==> config.mk <==
export PLATFORM = ihp-sg13g2
export DESIGN_NAME = microsequencer_flat
export DESIGN_NICKNAME = d
export VERILOG_FILES = /design/src/rtl/microsequencer_pkg.sv /design/src/rtl/microsequencer_if.sv /design/src/rtl/microsequencer_condition_select.sv /design/src/rtl/microsequencer.sv /design/src/flat_wrapper.sv
export SDC_FILE = /design/constraint.sdc
export NUM_CORES = 1
export LEC_CHECK = 0
export BUFFER_PORTS_ARGS = -buffer_cell sg13g2_buf_2
export CORE_AREA = 18 18 81 84
export CTS_CLUSTER_SIZE = 7
export DETAILED_ROUTE_END_ITERATION = 8
export DIE_AREA = 0 0 99 102
export MAX_ROUTING_LAYER = Metal4
export PLACE_DENSITY = 0.81
export SLEW_MARGIN = 20
export SYNTH_ARGS = -nofsm -noshare
export SYNTH_HDL_FRONTEND = slang
export SYNTH_HIERARCHICAL = 1
export SYNTH_SLANG_ARGS = --single-unit
==> constraint.sdc <==
create_clock -name clk -period 1.25 [get_ports clk]
set_input_delay 0.125 -clock clk [delete_from_list [all_inputs] [get_ports clk]]
set_output_delay 0.125 -clock clk [all_outputs]
set_load 0.01 [all_outputs]
==> src/rtl/microsequencer_pkg.sv <==
// Shared control-unit definitions: state width, next-state modes, condition
// sources and the two fixed microstore addresses.
package microsequencer_pkg;
  localparam int STATE_W = 10;
  typedef logic [STATE_W-1:0] state_t;

  typedef enum logic [2:0] {
    N_INC   = 3'b000,
    N_JMP   = 3'b001,
    N_DEC   = 3'b010,
    N_BRC   = 3'b011,
    N_WAITC = 3'b100,
    N_JWAIT = 3'b101,
    N_FETCH = 3'b110,
    N_HOLD  = 3'b111
  } nmode_e;

  typedef enum logic [1:0] {
    SEL_MOC  = 2'b00,
    SEL_COND = 2'b01,
    SEL_Z    = 2'b10,
    SEL_ONE  = 2'b11
  } csel_e;

  localparam state_t FETCH_STATE = 10'd1;
  localparam state_t FAULT_STATE = 10'h3FF;
endpackage

==> src/rtl/microsequencer_if.sv <==
// Microword, status and state bundle between the control store and the sequencer.
interface microsequencer_if;
  import microsequencer_pkg::*;
  logic [2:0] N;
  logic       inv;
  logic [1:0] select;
  state_t     cr;
  state_t     decoded_state;
  logic       moc;
  logic       cond;
  logic       z_flag;
  logic       stall;
  state_t     current_state;
  logic       fault;

  modport master (
    output N, inv, select, cr, decoded_state, moc, cond, z_flag, stall,
    input  current_state, fault
  );
  modport slave (
    input  N, inv, select, cr, decoded_state, moc, cond, z_flag, stall,
    output current_state, fault
  );
endinterface

==> src/rtl/microsequencer_condition_select.sv <==
// Combinational branch-condition picker with optional inversion.
module condition_select
  import microsequencer_pkg::*;
(
  input  logic [1:0] select_i,
  input  logic       inv_i,
  input  logic       moc_i,
  input  logic       cond_i,
  input  logic       z_flag_i,
  output logic       c_o
);
  logic src;

  always_comb begin
    src = 1'b1;
    case (csel_e'(select_i))
      SEL_MOC:  src = moc_i;
      SEL_COND: src = cond_i;
      SEL_Z:    src = z_flag_i;
      SEL_ONE:  src = 1'b1;
      default:  src = 1'b1;
    endcase
  end

  assign c_o = src ^ inv_i;
endmodule

==> src/rtl/microsequencer.sv <==
// Microprogram sequencer: picks the next microstore address each clock and
// flags illegal decodes with a sticky fault.
module microsequencer
  import microsequencer_pkg::*;
(
  input  logic            clk,
  input  logic            clr_n,
  microsequencer_if.slave bus
);
  state_t state_q, state_d, inc;
  logic   fault_q, fault_d;
  logic   c;

  condition_select u_cond (
    .select_i (bus.select),
    .inv_i    (bus.inv),
    .moc_i    (bus.moc),
    .cond_i   (bus.cond),
    .z_flag_i (bus.z_flag),
    .c_o      (c)
  );

  // Natural 10-bit overflow gives the 3FF -> 0 wrap.
  assign inc = state_q + 10'd1;

  always_comb begin
    state_d = state_q;
    fault_d = fault_q;
    if (!bus.stall) begin
      case (nmode_e'(bus.N))
        N_INC:   state_d = inc;
        N_JMP:   state_d = bus.cr;
        N_DEC: begin
          if (bus.decoded_state == '0) begin
            state_d = FAULT_STATE;
            fault_d = 1'b1;
          end else begin
            state_d = bus.decoded_state;
          end
        end
        N_BRC:   state_d = c ? bus.cr : inc;
        N_WAITC: state_d = c ? inc : state_q;
        N_JWAIT: state_d = c ? bus.cr : state_q;
        N_FETCH: state_d = FETCH_STATE;
        N_HOLD:  state_d = state_q;
        default: state_d = state_q;
      endcase
    end
  end

  always_ff @(posedge clk or negedge clr_n) begin
    if (!clr_n) begin
      state_q <= '0;
      fault_q <= 1'b0;
    end else begin
      state_q <= state_d;
      fault_q <= fault_d;
    end
  end

  assign bus.current_state = state_q;
  assign bus.fault         = fault_q;
endmodule

==> src/flat_wrapper.sv <==
// flat-port wrapper written by rule: the top's interface ports become plain ports
module microsequencer_flat import microsequencer_pkg::*;
  (clk, clr_n, bus_N, bus_inv, bus_select, bus_cr, bus_decoded_state, bus_moc, bus_cond, bus_z_flag, bus_stall, bus_current_state, bus_fault);
  microsequencer_if bus_i ();
  input  logic clk;
  input  logic clr_n;
  input wire logic [$bits(bus_i.N)-1:0] bus_N;
  input wire logic [$bits(bus_i.inv)-1:0] bus_inv;
  input wire logic [$bits(bus_i.select)-1:0] bus_select;
  input wire logic [$bits(bus_i.cr)-1:0] bus_cr;
  input wire logic [$bits(bus_i.decoded_state)-1:0] bus_decoded_state;
  input wire logic [$bits(bus_i.moc)-1:0] bus_moc;
  input wire logic [$bits(bus_i.cond)-1:0] bus_cond;
  input wire logic [$bits(bus_i.z_flag)-1:0] bus_z_flag;
  input wire logic [$bits(bus_i.stall)-1:0] bus_stall;
  output wire logic [$bits(bus_i.current_state)-1:0] bus_current_state;
  output wire logic [$bits(bus_i.fault)-1:0] bus_fault;
  assign bus_i.N = bus_N;
  assign bus_i.inv = bus_inv;
  assign bus_i.select = bus_select;
  assign bus_i.cr = bus_cr;
  assign bus_i.decoded_state = bus_decoded_state;
  assign bus_i.moc = bus_moc;
  assign bus_i.cond = bus_cond;
  assign bus_i.z_flag = bus_z_flag;
  assign bus_i.stall = bus_stall;
  assign bus_current_state = bus_i.current_state;
  assign bus_fault = bus_i.fault;
  microsequencer u_core (.clk(clk), .clr_n(clr_n), .bus(bus_i));
endmodule
Word level (Yosys, flattened, before mapping)
Cells that the tools add are included.

word-level totals
  bits in registers = 11
  latch bits = 0
  bits in writable memories = 0
  bits in read-only memories = 0
  bits of input ports = 32
  output and inout port bits = 11
  logic and storage cells = 29
  memories kept = 0

cells by class
  add/sub/neg operators = 1
  multipliers = 0
  divide/modulo/power cells = 0
  order comparisons = 0
  equal/unequal tests = 12
  shift-type cells = 0
  mux-type cells = 6
  bitwise gates (word level) = 3
  reduce and logical (&&, ||, !) cells = 5

operator list
  cell                                                 count
  case mux 10 bit (7 select lines)                     1
  2-to-1 mux 10 bit                                    4
  equality test 3 bit, second input constant           4
  adder 10 x 1 -> 10 bit, second input constant        1
  logical NOT 10 bit                                   1
  equality test 3 x 2 -> 1 bit, second input constant  2
  equality test 2 bit, second input constant           2
  != test 2 x 1 -> 1 bit, second input constant        2
  case mux 1 bit (4 select lines)                      1
  AND reduction 4 bit                                  1
  equality test 3 x 1 -> 1 bit, second input constant  1
  logical NOT 3 bit                                    1
  AND reduction 3 bit                                  1
  equality test 2 x 1 -> 1 bit, second input constant  1
  logical NOT 2 bit                                    1
  inverter 1 bit                                       2
  bitwise XOR 1 bit                                    1

Depth between registers and ports, before layout
Gate-level depths: netlist (run 1).

  word-level depth = 5
  mapped depth = 9

Hierarchy
The synthesis (run 1) kept the hierarchy.

modules (own cells, without submodules)
  module            instances  cells each  area each (um2)  seq. area each (um2)
  microsequencer    1          121         1594.6           538.9
  condition_select  1          4           61.7             0.0

Least setup slack after synthesis (run 1)
Ideal clock, no wire load.

  kind = input to register
  start point = input bus_select[1]
  end point = register u_core.state_q[6] (netlist: u_core/bus.current_state[6])
  library setup time = 126 ps
  arrival time = 1116 ps
  data required time = 1124 ps
  path slack = 8 ps
  stages on the path = 9
  path buffers = 1
  cell sequence = mux2_1 > mux2_1 > xor2_1 > nor2_1 > a21o_1 > buf_2 > nand4_1 > and3_1 > o21ai_1

between the ends
  longest elaborated chain between the ends = 5

ends and longest elaborated chain
  what                                                                            RTL line                               source
  start, declared                                                                 flat_wrapper.sv:9                      input wire logic [$bits(bus_i.select)-1:0] bus_select;
  equality test 2 bit, or another cell as far along                               microsequencer_condition_select.sv:16  case (csel_e'(select_i))
  case mux 1 bit (4 select lines) *                                               microsequencer_condition_select.sv:16
  bitwise XOR 1 bit *                                                             microsequencer_condition_select.sv:25  assign c_o = src ^ inv_i;
  named net u_core.c                                                              microsequencer.sv:12                   logic c;
  2-to-1 mux 10 bit / != test 2 x 1 -> 1 bit (equally long branches)              --
  case mux 10 bit (7 select lines) / AND reduction 4 bit (equally long branches)  --
  end signal, assigned                                                            microsequencer.sv:56                   state_q <= state_d;
  end, declared                                                                   microsequencer.sv:10                   state_t state_q, state_d, inc;

The timed path passes the listed nets; every way through them passes the cells marked *.
A chain may end at the register's enable or synchronous reset.

Worst setup path in the final report (run 1)
  start point = input bus_select[1]
  end point = register u_core.state_q[8] (netlist: u_core/bus.current_state[8])

Same word-level chain as after synthesis.

==> results by group, run 1 <==
Clock network
  – Clk slew on worst S/H paths: 80 ps
  – H-tree depth: 1
  – CTS tree: built
  – Clock tree buffer depth: 2
  – Worst-Skew Late Latency: 180 ps
  – CTS Buf Count: 3
  – Cts hold-fix bufs: 0
  – Clock Sinks: 11
  – Root Buffer: buf_2

Routing
  – Wire per inst: 24.0 um
  – WL final: 4400 um
  – DR vias: 1,121
  – DRC viols: 0
  – Drt first pass iters: 4
  – Detail Route Antenna Nets: 0
  – Drt first-iter violations: 70
  – Routed vias/inst: 6.13

Worst setup path
  – Worst Path Buf+Inv: 1
  – Crit path DAT: 1200 ps
  – Max stage delay on crit path: 170 ps
  – Critical-path top delay cell: a221oi_1
  – Worst path cell trace: buf_2 > mux2_1 > mux2_1 > xor2_1 > nor2_1 > a21oi_2 > a21oi_1 > nor2b_1 > a221oi_1
  – CP Max Fanout: 5
  – CP delay by family, top: compound AO/OA/AOI/OAI gates
  – Worst Path Required: 1280 ps
  – Startpoint Class: primary input
  – Setup crit end kind: flop
  – CP dominant cell by count: mux2_1
  – Crit Path Class: in2reg
  – R2R Setup Slk: 200 ps

Global route
  – Remaining Overflow, GRT: 0
  – First-pass GRT wire length: 6650 um
  – Total global-route track usage: 0.0824
  – Initial antenna violation count: 0
  – Vias in the first global route: 1,104
  – Pin count of the biggest net entering global routing: 9

Synthesis
  – Synth cell count leaders: 22 x o21ai_1, 11 x dfrbpq_1, 11 x inv_1
  – XOR/XNOR Fraction of Synth Area: 0.00876
  – Synth unique cells: 29
  – Synth Warn #: 5
  – Synth top area share: 0.325
  – Post-synthesis sequential area ratio: 0.325
  – Seq cells post-synth: 11
  – Cell count after synthesis: 125
  – Main combinational cell family by area after synthesis: simple AND/OR/NAND/NOR gates
  – Leading area contributor after synthesis: dfrbpq_1
  – Count leader, synth: o21ai_1
  – Compound-Gate Fraction of Synth Area: 0.239
  – Avg Inst Size Synth: 13.3 sq um
  – Top FF cell, synth: dfrbpq_1
  – Synth Net Count: 157
  – Ranking of synthesized cells by area: dfrbpq_1 33%, o21ai_1 12%, nand2_1 4.4%, nor2_1 3.9%, a22oi_1 3.9%
  – Simple logic cell fraction of the synthesized area: 0.337
  – Mux share of post-synthesis cell area: 0.0219
  – Post-Syn Area: 1660 sq um

Floorplan
  – DIE AREA: 10,100 sq um
  – Initial Util: 0.413
  – Chip Width: 99 um
  – Tap cell count: 0
  – Row Count: 17
  – Core area: 4010 sq um
  – IO Pins: 43
  – Die height: 102 um

Timing
  – RSZ-0062 raised after global routing: true
  – Final Hold Fails: 0
  – TNS Setup: 0 ps
  – Final worst path period share: 0.939
  – Max transition margin: 0.901
  – Period minus WS final: 1170 ps
  – FMAX: 0.852 GHz
  – Pins over their fanout limit: 0
  – Layout Skew: 8.93 ps
  – Slew @ Worst Pin: 248 ps
  – Final setup fails: 0
  – Hold slack: 129 ps
  – Max-slew violations: 0

Pwr
  – P per Cell Area: 455 nW/um^2
  – Pleak: 122 nW
  – Pwr Total: 0.987 mW
  – Worst vdd ir: 3.95 mV

Cells and area
  – Inserted Diodes: 0
  – Nets: 216
  – Share of cells above drive strength 1: 0.328
  – Fillers: 257
  – Final Util: 0.541
  – FF/Latch Area: 539 sq um
  – Area grow syn2layout: 31.0%
  – Area of the multi-input gates: 1010 sq um

Outcome
  – Outcome: complete, no violations

Place
  – GPL Wtd Cong: 0.682
  – Port Buf Inserts: 42
  – Post-DP HPWL: 3680 um

Worst hold path
  – Worst min path class: in2reg

Job
  – Max cap viols: 0
==> report_power, final <==
group	switching, mW	internal [mW]
clock network	0.0812	0.0506
logic	0.137	0.133
registers	0.0408	0.544
total	0.259	0.727
==> area by class of cell <==
class | count | area share
inverters | 11 | 0.0276
flip-flops and latches | 11 | 0.248
multi-input cells | 99 | 0.467
clock buffers | 3 | 0.0125
clock inverters | 1 | 0.00251
repair buffers | 58 | 0.242
==> stage by stage <==
stage / instance area [sq um] / instances / setup slack [ps]
4_1_cts: 2140 / 181 / 49.3
3_3_place_gp: 2110 / 177 / -69.6
5_1_grt: 2170 / 183 / -11.4
2_1_floorplan: 1660 / 125 / 7.60
3_5_place_dp: 2110 / 177 / -135
6_report: 2170 / 183 / 76.8
==> cell usage in the layout, fill, tap and decap left out <==
cell and instances:
a221oi_1 4, nor4_1 2, dfrbpq_1 11, a21oi_2 2, a21o_2 1, nand2b_2 1, nor2_1 9, xor2_1 1
nor3_1 2, o21ai_1 22, buf_2 49, nor2b_1 2, or2_2 1, a21oi_1 4, buf_4 3, and3_1 5
or3_1 1, inv_1 12, a22oi_1 6, and2_1 4, nand2b_1 4, mux2_1 2, buf_1 9, and4_1 2
nand2_1 10, nand3b_1 4, nand3_1 3, nand4_1 4, and4_2 1, nor2_2 2
==> timing repair <==
action	CTS	global route
gates resized for setup	0	3
hold endpoints to repair	0	0
setup endpoints to repair	0	6
setup buffers	0	2
==> cell families (layout without fill, tap and decap cells) <==
| kind of cell | after synthesis | after routing |
|---|---|---|
| AO/OA/AOI/OAI | 39 | 39 |
| multiplexers | 2 | 2 |
| buffers and inverters | 15 | 73 |
| AND/OR/NAND/NOR | 57 | 57 |
| flip-flops | 11 | 11 |
| XOR/XNOR | 1 | 1 |
==> layer usage <==
layer,share of wire,wire length (um),vias up,GRT usage
Metal1,-,-,577,-
Metal2,0.48,2130,508,0.142
Metal3,0.49,2140,36,0.101
Metal4,0.028,121,0,0
Metal5,0,0,-,-
==> final timing paths <==
path                                                to  cells past startpoint                        start
max                        u_core/bus.current_state[8]                      9                bus_select[1]
min                                   u_core/bus.fault                      2                    bus_stall
max reg2reg                u_core/bus.current_state[6]                      6  u_core/bus.current_state[1]
min reg2reg                           u_core/bus.fault                      2             u_core/bus.fault
max in group asynchronous  u_core/bus.current_state[2]                      2                        clr_n
min in group asynchronous  u_core/bus.current_state[9]                      1                        clr_n
==> state kept, by name, summed over array words and instances (netlist names) <==
name	flops
u_core/bus.fault	1
u_core/bus.current_state	10
Power figures use the tool's default switching activity.
==> inputs of run 2 (changes only) <==
==> constraint.sdc (replaced) <==
create_clock -name clk -period 1.25 [get_ports clk]
set_input_delay 0.0625 -clock clk [delete_from_list [all_inputs] [get_ports clk]]
set_output_delay 0.0625 -clock clk [all_outputs]
set_load 0.01 [all_outputs]
==> run 2 against run 1 <==
Setup slack improved by 47 ps. Sequential share of layout area increased by 0.49 points. Global-route usage rose by 0.26 points. Via count shrank 3.7%. Clock power is 3% lower. Flip-flop and latch count stayed put. Count of clock-buffer cells in the layout unchanged. Sequential power about the same. Design area decreased by 1.9%. Routed wire length shrank 2.0%. Non-clock buffer count is 2 lower. Hold slack lost 59 ps. Critical path type unchanged. Largest power group unchanged. Highest routed layer unchanged.
==> results by group, run 2 (same netlist as run 1, synthesis figures left out) <==
Worst setup path
  – R2R cell count: 5 (was 6)
  – Critical-path top delay cell: a21o_1 (was a221oi_1)
  – Setup crit end kind: flop (unchanged)
  – Worst Path Buf+Inv: 2 (was 1)
  – Max stage delay on crit path: 230 ps (was 170 ps)
  – Cell count along the critical path: 10 (was 9)
  – CP Max Fanout: 8 (was 5)
  – R2R Setup Slk: 130 ps (was 200 ps)
  – CP delay by family, top: compound AO/OA/AOI/OAI gates (unchanged)
  – Crit path DAT: 1170 ps (was 1200 ps)
  – RR Endpoint: u_core/bus.current_state[7] (was u_core/bus.current_state[6])
  – Worst setup path end: u_core/bus.current_state[2] (was u_core/bus.current_state[8])
  – Crit Path Class: in2reg (unchanged)
  – Worst Path Required: 1300 ps (was 1280 ps)
  – Startpoint Class: primary input (unchanged)
  – Crit path from: bus_select[1] (unchanged)
  – R2R Path Start: u_core/bus.current_state[2] (was u_core/bus.current_state[1])
  – Worst path cell trace: buf_2 > mux2_1 > mux2_1 > xor2_1 > nor2_1 > a21o_1 > buf_1 > and2_1 > o21ai_1 > o21ai_1 (was buf_2 > mux2_1 > mux2_1 > xor2_1 > nor2_1 > a21oi_2 > a21oi_1 > nor2b_1 > a221oi_1)

Timing
  – Slew @ Worst Pin: 237 ps (was 248 ps)
  – TNS Setup: 0 ps (unchanged)
  – Final worst path period share: 0.901 (was 0.939)
  – Final Hold Fails: 0 (unchanged)
  – Max-slew violations: 0 (unchanged)
  – RSZ-0062 raised after global routing: true (unchanged)
  – Max transition margin: 0.905 (was 0.901)
  – Final setup fails: 0 (unchanged)
  – Period minus WS final: 1130 ps (was 1170 ps)
  – Pins over their fanout limit: 0 (unchanged)
  – FMAX: 0.888 GHz (was 0.852 GHz)
  – Hold slack: 70.8 ps (was 129 ps)
  – Layout Skew: 2.96 ps (was 8.93 ps)

Floorplan
  – Row Count: 17 (unchanged)
  – DIE AREA: 10,100 sq um (unchanged)
  – Tap cell count: 0 (unchanged)
  – Die height: 102 um (unchanged)
  – Initial Util: 0.413 (unchanged)
  – Chip Width: 99 um (unchanged)
  – Core area: 4010 sq um (unchanged)
  – IO Pins: 43 (unchanged)

Global route
  – First-pass GRT wire length: 6860 um (was 6650 um)
  – Pin count of the biggest net entering global routing: 9 (unchanged)
  – Vias in the first global route: 1,111 (was 1,104)
  – Total global-route track usage: 0.0850 (was 0.0824)
  – Remaining Overflow, GRT: 0 (unchanged)
  – Initial antenna violation count: 0 (unchanged)

Routing
  – Routed vias/inst: 5.96 (was 6.13)
  – Detail Route Antenna Nets: 0 (unchanged)
  – Drt first-iter violations: 83 (was 70)
  – Routed Metal4 length: 164 um (was 121 um)
  – DRC viols: 0 (unchanged)
  – WL final: 4310 um (was 4400 um)
  – Total length of routed Metal3 wires: 2110 um (was 2140 um)
  – Drt first pass iters: 4 (unchanged)
  – Metal2 WL: 2040 um (was 2130 um)
  – DR vias: 1,079 (was 1,121)
  – Wire per inst: 23.8 um (was 24.0 um)

Cells and area
  – Area grow syn2layout: 28.5% (was 31.0%)
  – Nets: 214 (was 216)
  – Inserted Diodes: 0 (unchanged)
  – Commonest non-fill, non-tap cells in the layout: 46 x buf_2, 22 x o21ai_1, 12 x inv_1, 12 x buf_1, 11 x dfrbpq_1 (was 49 x buf_2, 22 x o21ai_1, 12 x inv_1)
  – Fillers: 242 (was 257)
  – FF/Latch Area: 539 sq um (unchanged)
  – Share of cells above drive strength 1: 0.293 (was 0.328)
  – Area of the multi-input gates: 1010 sq um (about the same)
  – Max FFs per register: 10 (unchanged)
  – Most common cell after layout, fill and taps aside: buf_2 (unchanged)

Clock network
  – H-tree depth: 1 (unchanged)
  – CTS tree: built (unchanged)
  – CTS Buf Count: 3 (unchanged)
  – Worst-Skew Late Latency: 170 ps (was 180 ps)
  – Root Buffer: buf_2 (unchanged)
  – Clk slew on worst S/H paths: 60 ps (was 80 ps)
  – Clock tree buffer depth: 2 (unchanged)
  – Clock Sinks: 11 (unchanged)
  – CTS-repair resized insts: 0 (unchanged)

Job
  – Max cap viols: 0 (unchanged)

Pwr
  – Pwr Total: 0.975 mW (was 0.987 mW)
  – P per Cell Area: 458 nW/um^2 (was 455 nW/um^2)
  – Worst vdd ir: 2.91 mV (was 3.95 mV)
  – Pleak: 128 nW (was 122 nW)

Outcome
  – Outcome: complete, no violations (unchanged)

Place
  – Post-DP HPWL: 3640 um (was 3680 um)
  – GPL Wtd Cong: 0.668 (was 0.682)
  – Port Buf Inserts: 42 (unchanged)

Worst hold path
  – Worst min path class: in2reg (unchanged)
[run 2: metrics by stage]
step,util,instances,setup WS [ps],cell area (sq um)
finish,0.531,181,123,2130
floorplan,-,125,70.1,1660
CTS,0.531,181,119,2130
global placement,0.523,177,-9.23,2100
global route,0.531,181,-12.1,2130
detailed placement,0.523,177,-54.1,2100
[run 2: how the worst min path moves through the flow]
stage | start | to | slack (ps) | cells after the start
after floorplan | bus_stall | u_core/bus.fault | 140 | 1
after global placement | bus_stall | u_core/bus.fault | 250 | 2
after detailed placement | bus_stall | u_core/bus.fault | 260 | 2
after global routing | bus_stall | u_core/bus.fault | 70 | 2
final | bus_stall | u_core/bus.fault | 70 | 2
after CTS | bus_stall | u_core/bus.fault | 70 | 2
[run 2: power breakdown]
| group | internal [mW] | switching (mW) |
|---|---|---|
| registers | 0.545 | 0.0391 |
| logic | 0.128 | 0.136 |
| clock network | 0.0505 | 0.0772 |
[run 2: cell type report]
| type | instances | area share |
|---|---|---|
| inverter | 11 | 0.0281 |
| multi-input combinational | 99 | 0.472 |
| clock inverter | 1 | 0.00256 |
| timing repair buffer | 56 | 0.231 |
| sequential | 11 | 0.253 |
| clock buffer | 3 | 0.0128 |
[run 2: what timing repair did]
item | CTS | global route
setup buffers | 0 | 0
hold buffers | 0 | 0
endpoints found under the setup margin | 0 | 1
[run 2: layer usage]
metal	up-vias	part of all wire	track usage
Metal5	-	0	-
Metal4	0	0.038	0
Metal3	29	0.49	0.103
Metal2	478	0.47	0.147
Metal1	572	-	-
[run 2: worst reg2reg max path: stages (launching register included)]
cell      delay [ps]
dfrbpq_1         240
nand4_1          260
nor2_1           180
nand3b_1         120
and4_2           130
o21ai_1           70
==> inputs of run 3 (changes only) <==
Settings changed: CELL_PAD_IN_SITES_DETAIL_PLACEMENT set to 0, CELL_PAD_IN_SITES_GLOBAL_PLACEMENT set to 1, CORE_AREA 18 18 81 84 to not set, CORE_UTILIZATION set to 33, DIE_AREA 0 0 99 102 to not set, PLACE_DENSITY 0.81 to 0.85, SLEW_MARGIN 20 to not set.
==> run 3 against run 2 <==
Routed wire length rose by 0.63%. Register-to-register slack improved by 110 ps. Core utilization shrank 7.6 points. Clock power grew 34%. Hold slack better by 1.2 ps. Design area increased by 2.5%. First-iteration DRC count down 23%. Non-clock buffer count grew 3.
==> results by group, run 3 (same netlist as run 1, synthesis figures left out) <==
Timing
  – Setup WS post-layout: 109 ps (was 123 ps)
  – Period minus WS final: 1140 ps (was 1130 ps)
  – Layout Skew: 1.06 ps (was 2.96 ps)
  – Final Hold Fails: 0 (unchanged)
  – Final worst path period share: 0.913 (was 0.901)
  – Hold slack: 71.9 ps (was 70.8 ps)
  – Max transition margin: 0.891 (was 0.905)
  – RSZ-0062 raised after global routing: false (was true)
  – Pins over their fanout limit: 0 (unchanged)
  – Max-slew violations: 0 (unchanged)
  – FMAX: 0.877 GHz (was 0.888 GHz)
  – Final setup fails: 0 (unchanged)
  – Slew @ Worst Pin: 272 ps (was 237 ps)
  – TNS Setup: 0 ps (unchanged)

Cells and area
  – Area grow syn2layout: 31.7% (was 28.5%)
  – Nets: 217 (was 214)
  – Share of cells above drive strength 1: 0.299 (was 0.293)
  – Max FFs per register: 10 (unchanged)
  – Commonest non-fill, non-tap cells in the layout: 43 x buf_2, 22 x o21ai_1, 13 x buf_1 (was 46 x buf_2, 22 x o21ai_1, 12 x inv_1, 12 x buf_1, 11 x dfrbpq_1)
  – Design area: 2180 sq um (was 2130 sq um)
  – Most common cell after layout, fill and taps aside: buf_2 (unchanged)
  – Inserted Diodes: 0 (unchanged)

Global route
  – GRT Metal4 Usage: 0 (unchanged)
  – First-pass GRT wire length: 6950 um (was 6860 um)
  – Grt peak-use layer: Metal2 (unchanged)
  – Remaining Overflow, GRT: 0 (unchanged)
  – Initial antenna violation count: 0 (unchanged)
  – Vias in the first global route: 1,158 (was 1,111)
  – Metal2 global-route usage: 0.135 (was 0.147)
  – Routing usage on Metal3: 0.0934 (was 0.103)
  – Pin count of the biggest net entering global routing: 9 (unchanged)
  – Total global-route track usage: 0.0779 (was 0.0850)

Floorplan
  – Core area: 4800 sq um (was 4010 sq um)
  – IO Pins: 43 (unchanged)
  – Initial Util: 0.345 (was 0.413)
  – Chip Width: 106 um (was 99 um)
  – DIE AREA: 11,200 sq um (was 10,100 sq um)
  – Tap cell count: 0 (unchanged)
  – Row Count: 18 (was 17)
  – Die height: 106 um (was 102 um)

Worst setup path
  – Worst path cell trace: buf_2 > mux2_1 > mux2_1 > xor2_1 > nor2_1 > a21o_1 > nand4_1 > and3_1 > o21ai_1 (was buf_2 > mux2_1 > mux2_1 > xor2_1 > nor2_1 > a21o_1 > buf_1 > and2_1 > o21ai_1 > o21ai_1)
  – CP dominant cell by count: mux2_1
  – CP Max Fanout: 8 (unchanged)
  – Startpoint Class: primary input (unchanged)
  – Crit Path Class: in2reg (unchanged)
  – R2R cell count: 6 (was 5)
  – Crit path DAT: 1190 ps (was 1170 ps)
  – Worst Path Required: 1300 ps (about the same)
  – Setup crit end kind: flop (unchanged)
  – Critical-path top delay cell: a21o_1 (unchanged)
  – Max stage delay on crit path: 240 ps (was 230 ps)

Clock network
  – Root Buffer: buf_4 (was buf_2)
  – Clock tree buffer depth: 2 (unchanged)
  – CTS tree: built (unchanged)
  – H-tree depth: 1 (unchanged)
  – Clk slew on worst S/H paths: 40 ps (was 60 ps)
  – Clock Sinks: 11 (unchanged)
  – Worst-Skew Late Latency: 170 ps (about the same)
  – CTS Buf Count: 3 (unchanged)

Job
  – Max cap viols: 0 (unchanged)

Routing
  – WL final: 4340 um (was 4310 um)
  – DR vias: 1,095 (was 1,079)
  – Detail Route Antenna Nets: 0 (unchanged)
  – Drt first-iter violations: 64 (was 83)
  – DRC viols: 0 (unchanged)
  – Routed vias/inst: 5.95 (was 5.96)
  – Wire per inst: 23.6 um (was 23.8 um)
  – Drt first pass iters: 4 (unchanged)

Place
  – Placed Area: 2120 sq um (was 2100 sq um)
  – Port Buf Inserts: 42 (unchanged)
  – Setup WS pre-CTS: -90.6 ps (was -54.1 ps)
  – GPL Wtd Cong: 0.711 (was 0.668)
  – Post-DP HPWL: 3660 um (was 3640 um)

Worst hold path
  – Worst min path class: in2reg (unchanged)
  – Hold path depth: 2 (unchanged)

Outcome
  – Outcome: complete, no violations (unchanged)

Pwr
  – Pwr Total: 1.03 mW (was 0.975 mW)
  – P per Cell Area: 472 nW/um^2 (was 458 nW/um^2)
  – Pleak: 170 nW (was 128 nW)
  – Worst vdd ir: 4.52 mV (was 2.91 mV)
-- run 3: cell types whose count changed in the layout (fill, tap and decap cells not counted), sizes merged --
cell	delta
buf	+3
-- run 3: power breakdown --
part	total [mW]	internal [mW]	switching [mW]
registers	0.581	0.547	0.0332
logic	0.278	0.134	0.143
clock network	0.171	0.0907	0.0798
-- run 3: final cells by class --
cell class                 instances  area [sq um]
fill                             331          2620
clock buffer                       3          43.5
sequential                        11           539
multi-input combinational         99          1010
timing repair buffer              59           528
clock inverter                     1          5.44
inverter                          11          59.9
-- run 3: per-stage QoR --
step,utilization,instances
2_1_floorplan,-,125
3_5_place_dp,0.441,179
5_1_grt,0.454,184
4_1_cts,0.451,183
3_3_place_gp,0.441,179
6_report,0.454,184
-- run 3: layer usage --
layer | wire length [um] | part of all wire
Metal3 | 2140 | 0.49
Metal2 | 2140 | 0.49
Metal5 | 0 | 0
Metal4 | 65 | 0.015
-- run 3: worst max-delay path, delay by kind of cell --
kind                   cells  cell delay (ps)
AND/OR/NAND/NOR            3              380
multiplexers               2              270
AO/OA/AOI/OAI              2              310
XOR/XNOR                   1              110
buffers and inverters      1               60
-- run 3: path summary, 6_finish.rpt --
kind | startpoint | to | slack, ps
max reg2reg | u_core/bus.current_state[3] | u_core/bus.current_state[7] | 240
min in group asynchronous | clr_n | u_core/bus.current_state[9] | 80
max in group asynchronous | clr_n | u_core/bus.fault | 860
min | bus_stall | u_core/bus.fault | 70
min reg2reg | u_core/bus.fault | u_core/bus.fault | 290
max | bus_select[1] | u_core/bus.current_state[6] | 110
-- run 3: what timing repair did --
item / 4_1_cts / 5_1_grt
hold buffers: 0 / 0
hold endpoints to repair: 0 / 0
endpoints found under the setup margin: 0 / 2
setup buffers: 0 / 1
resized for setup: 0 / 0
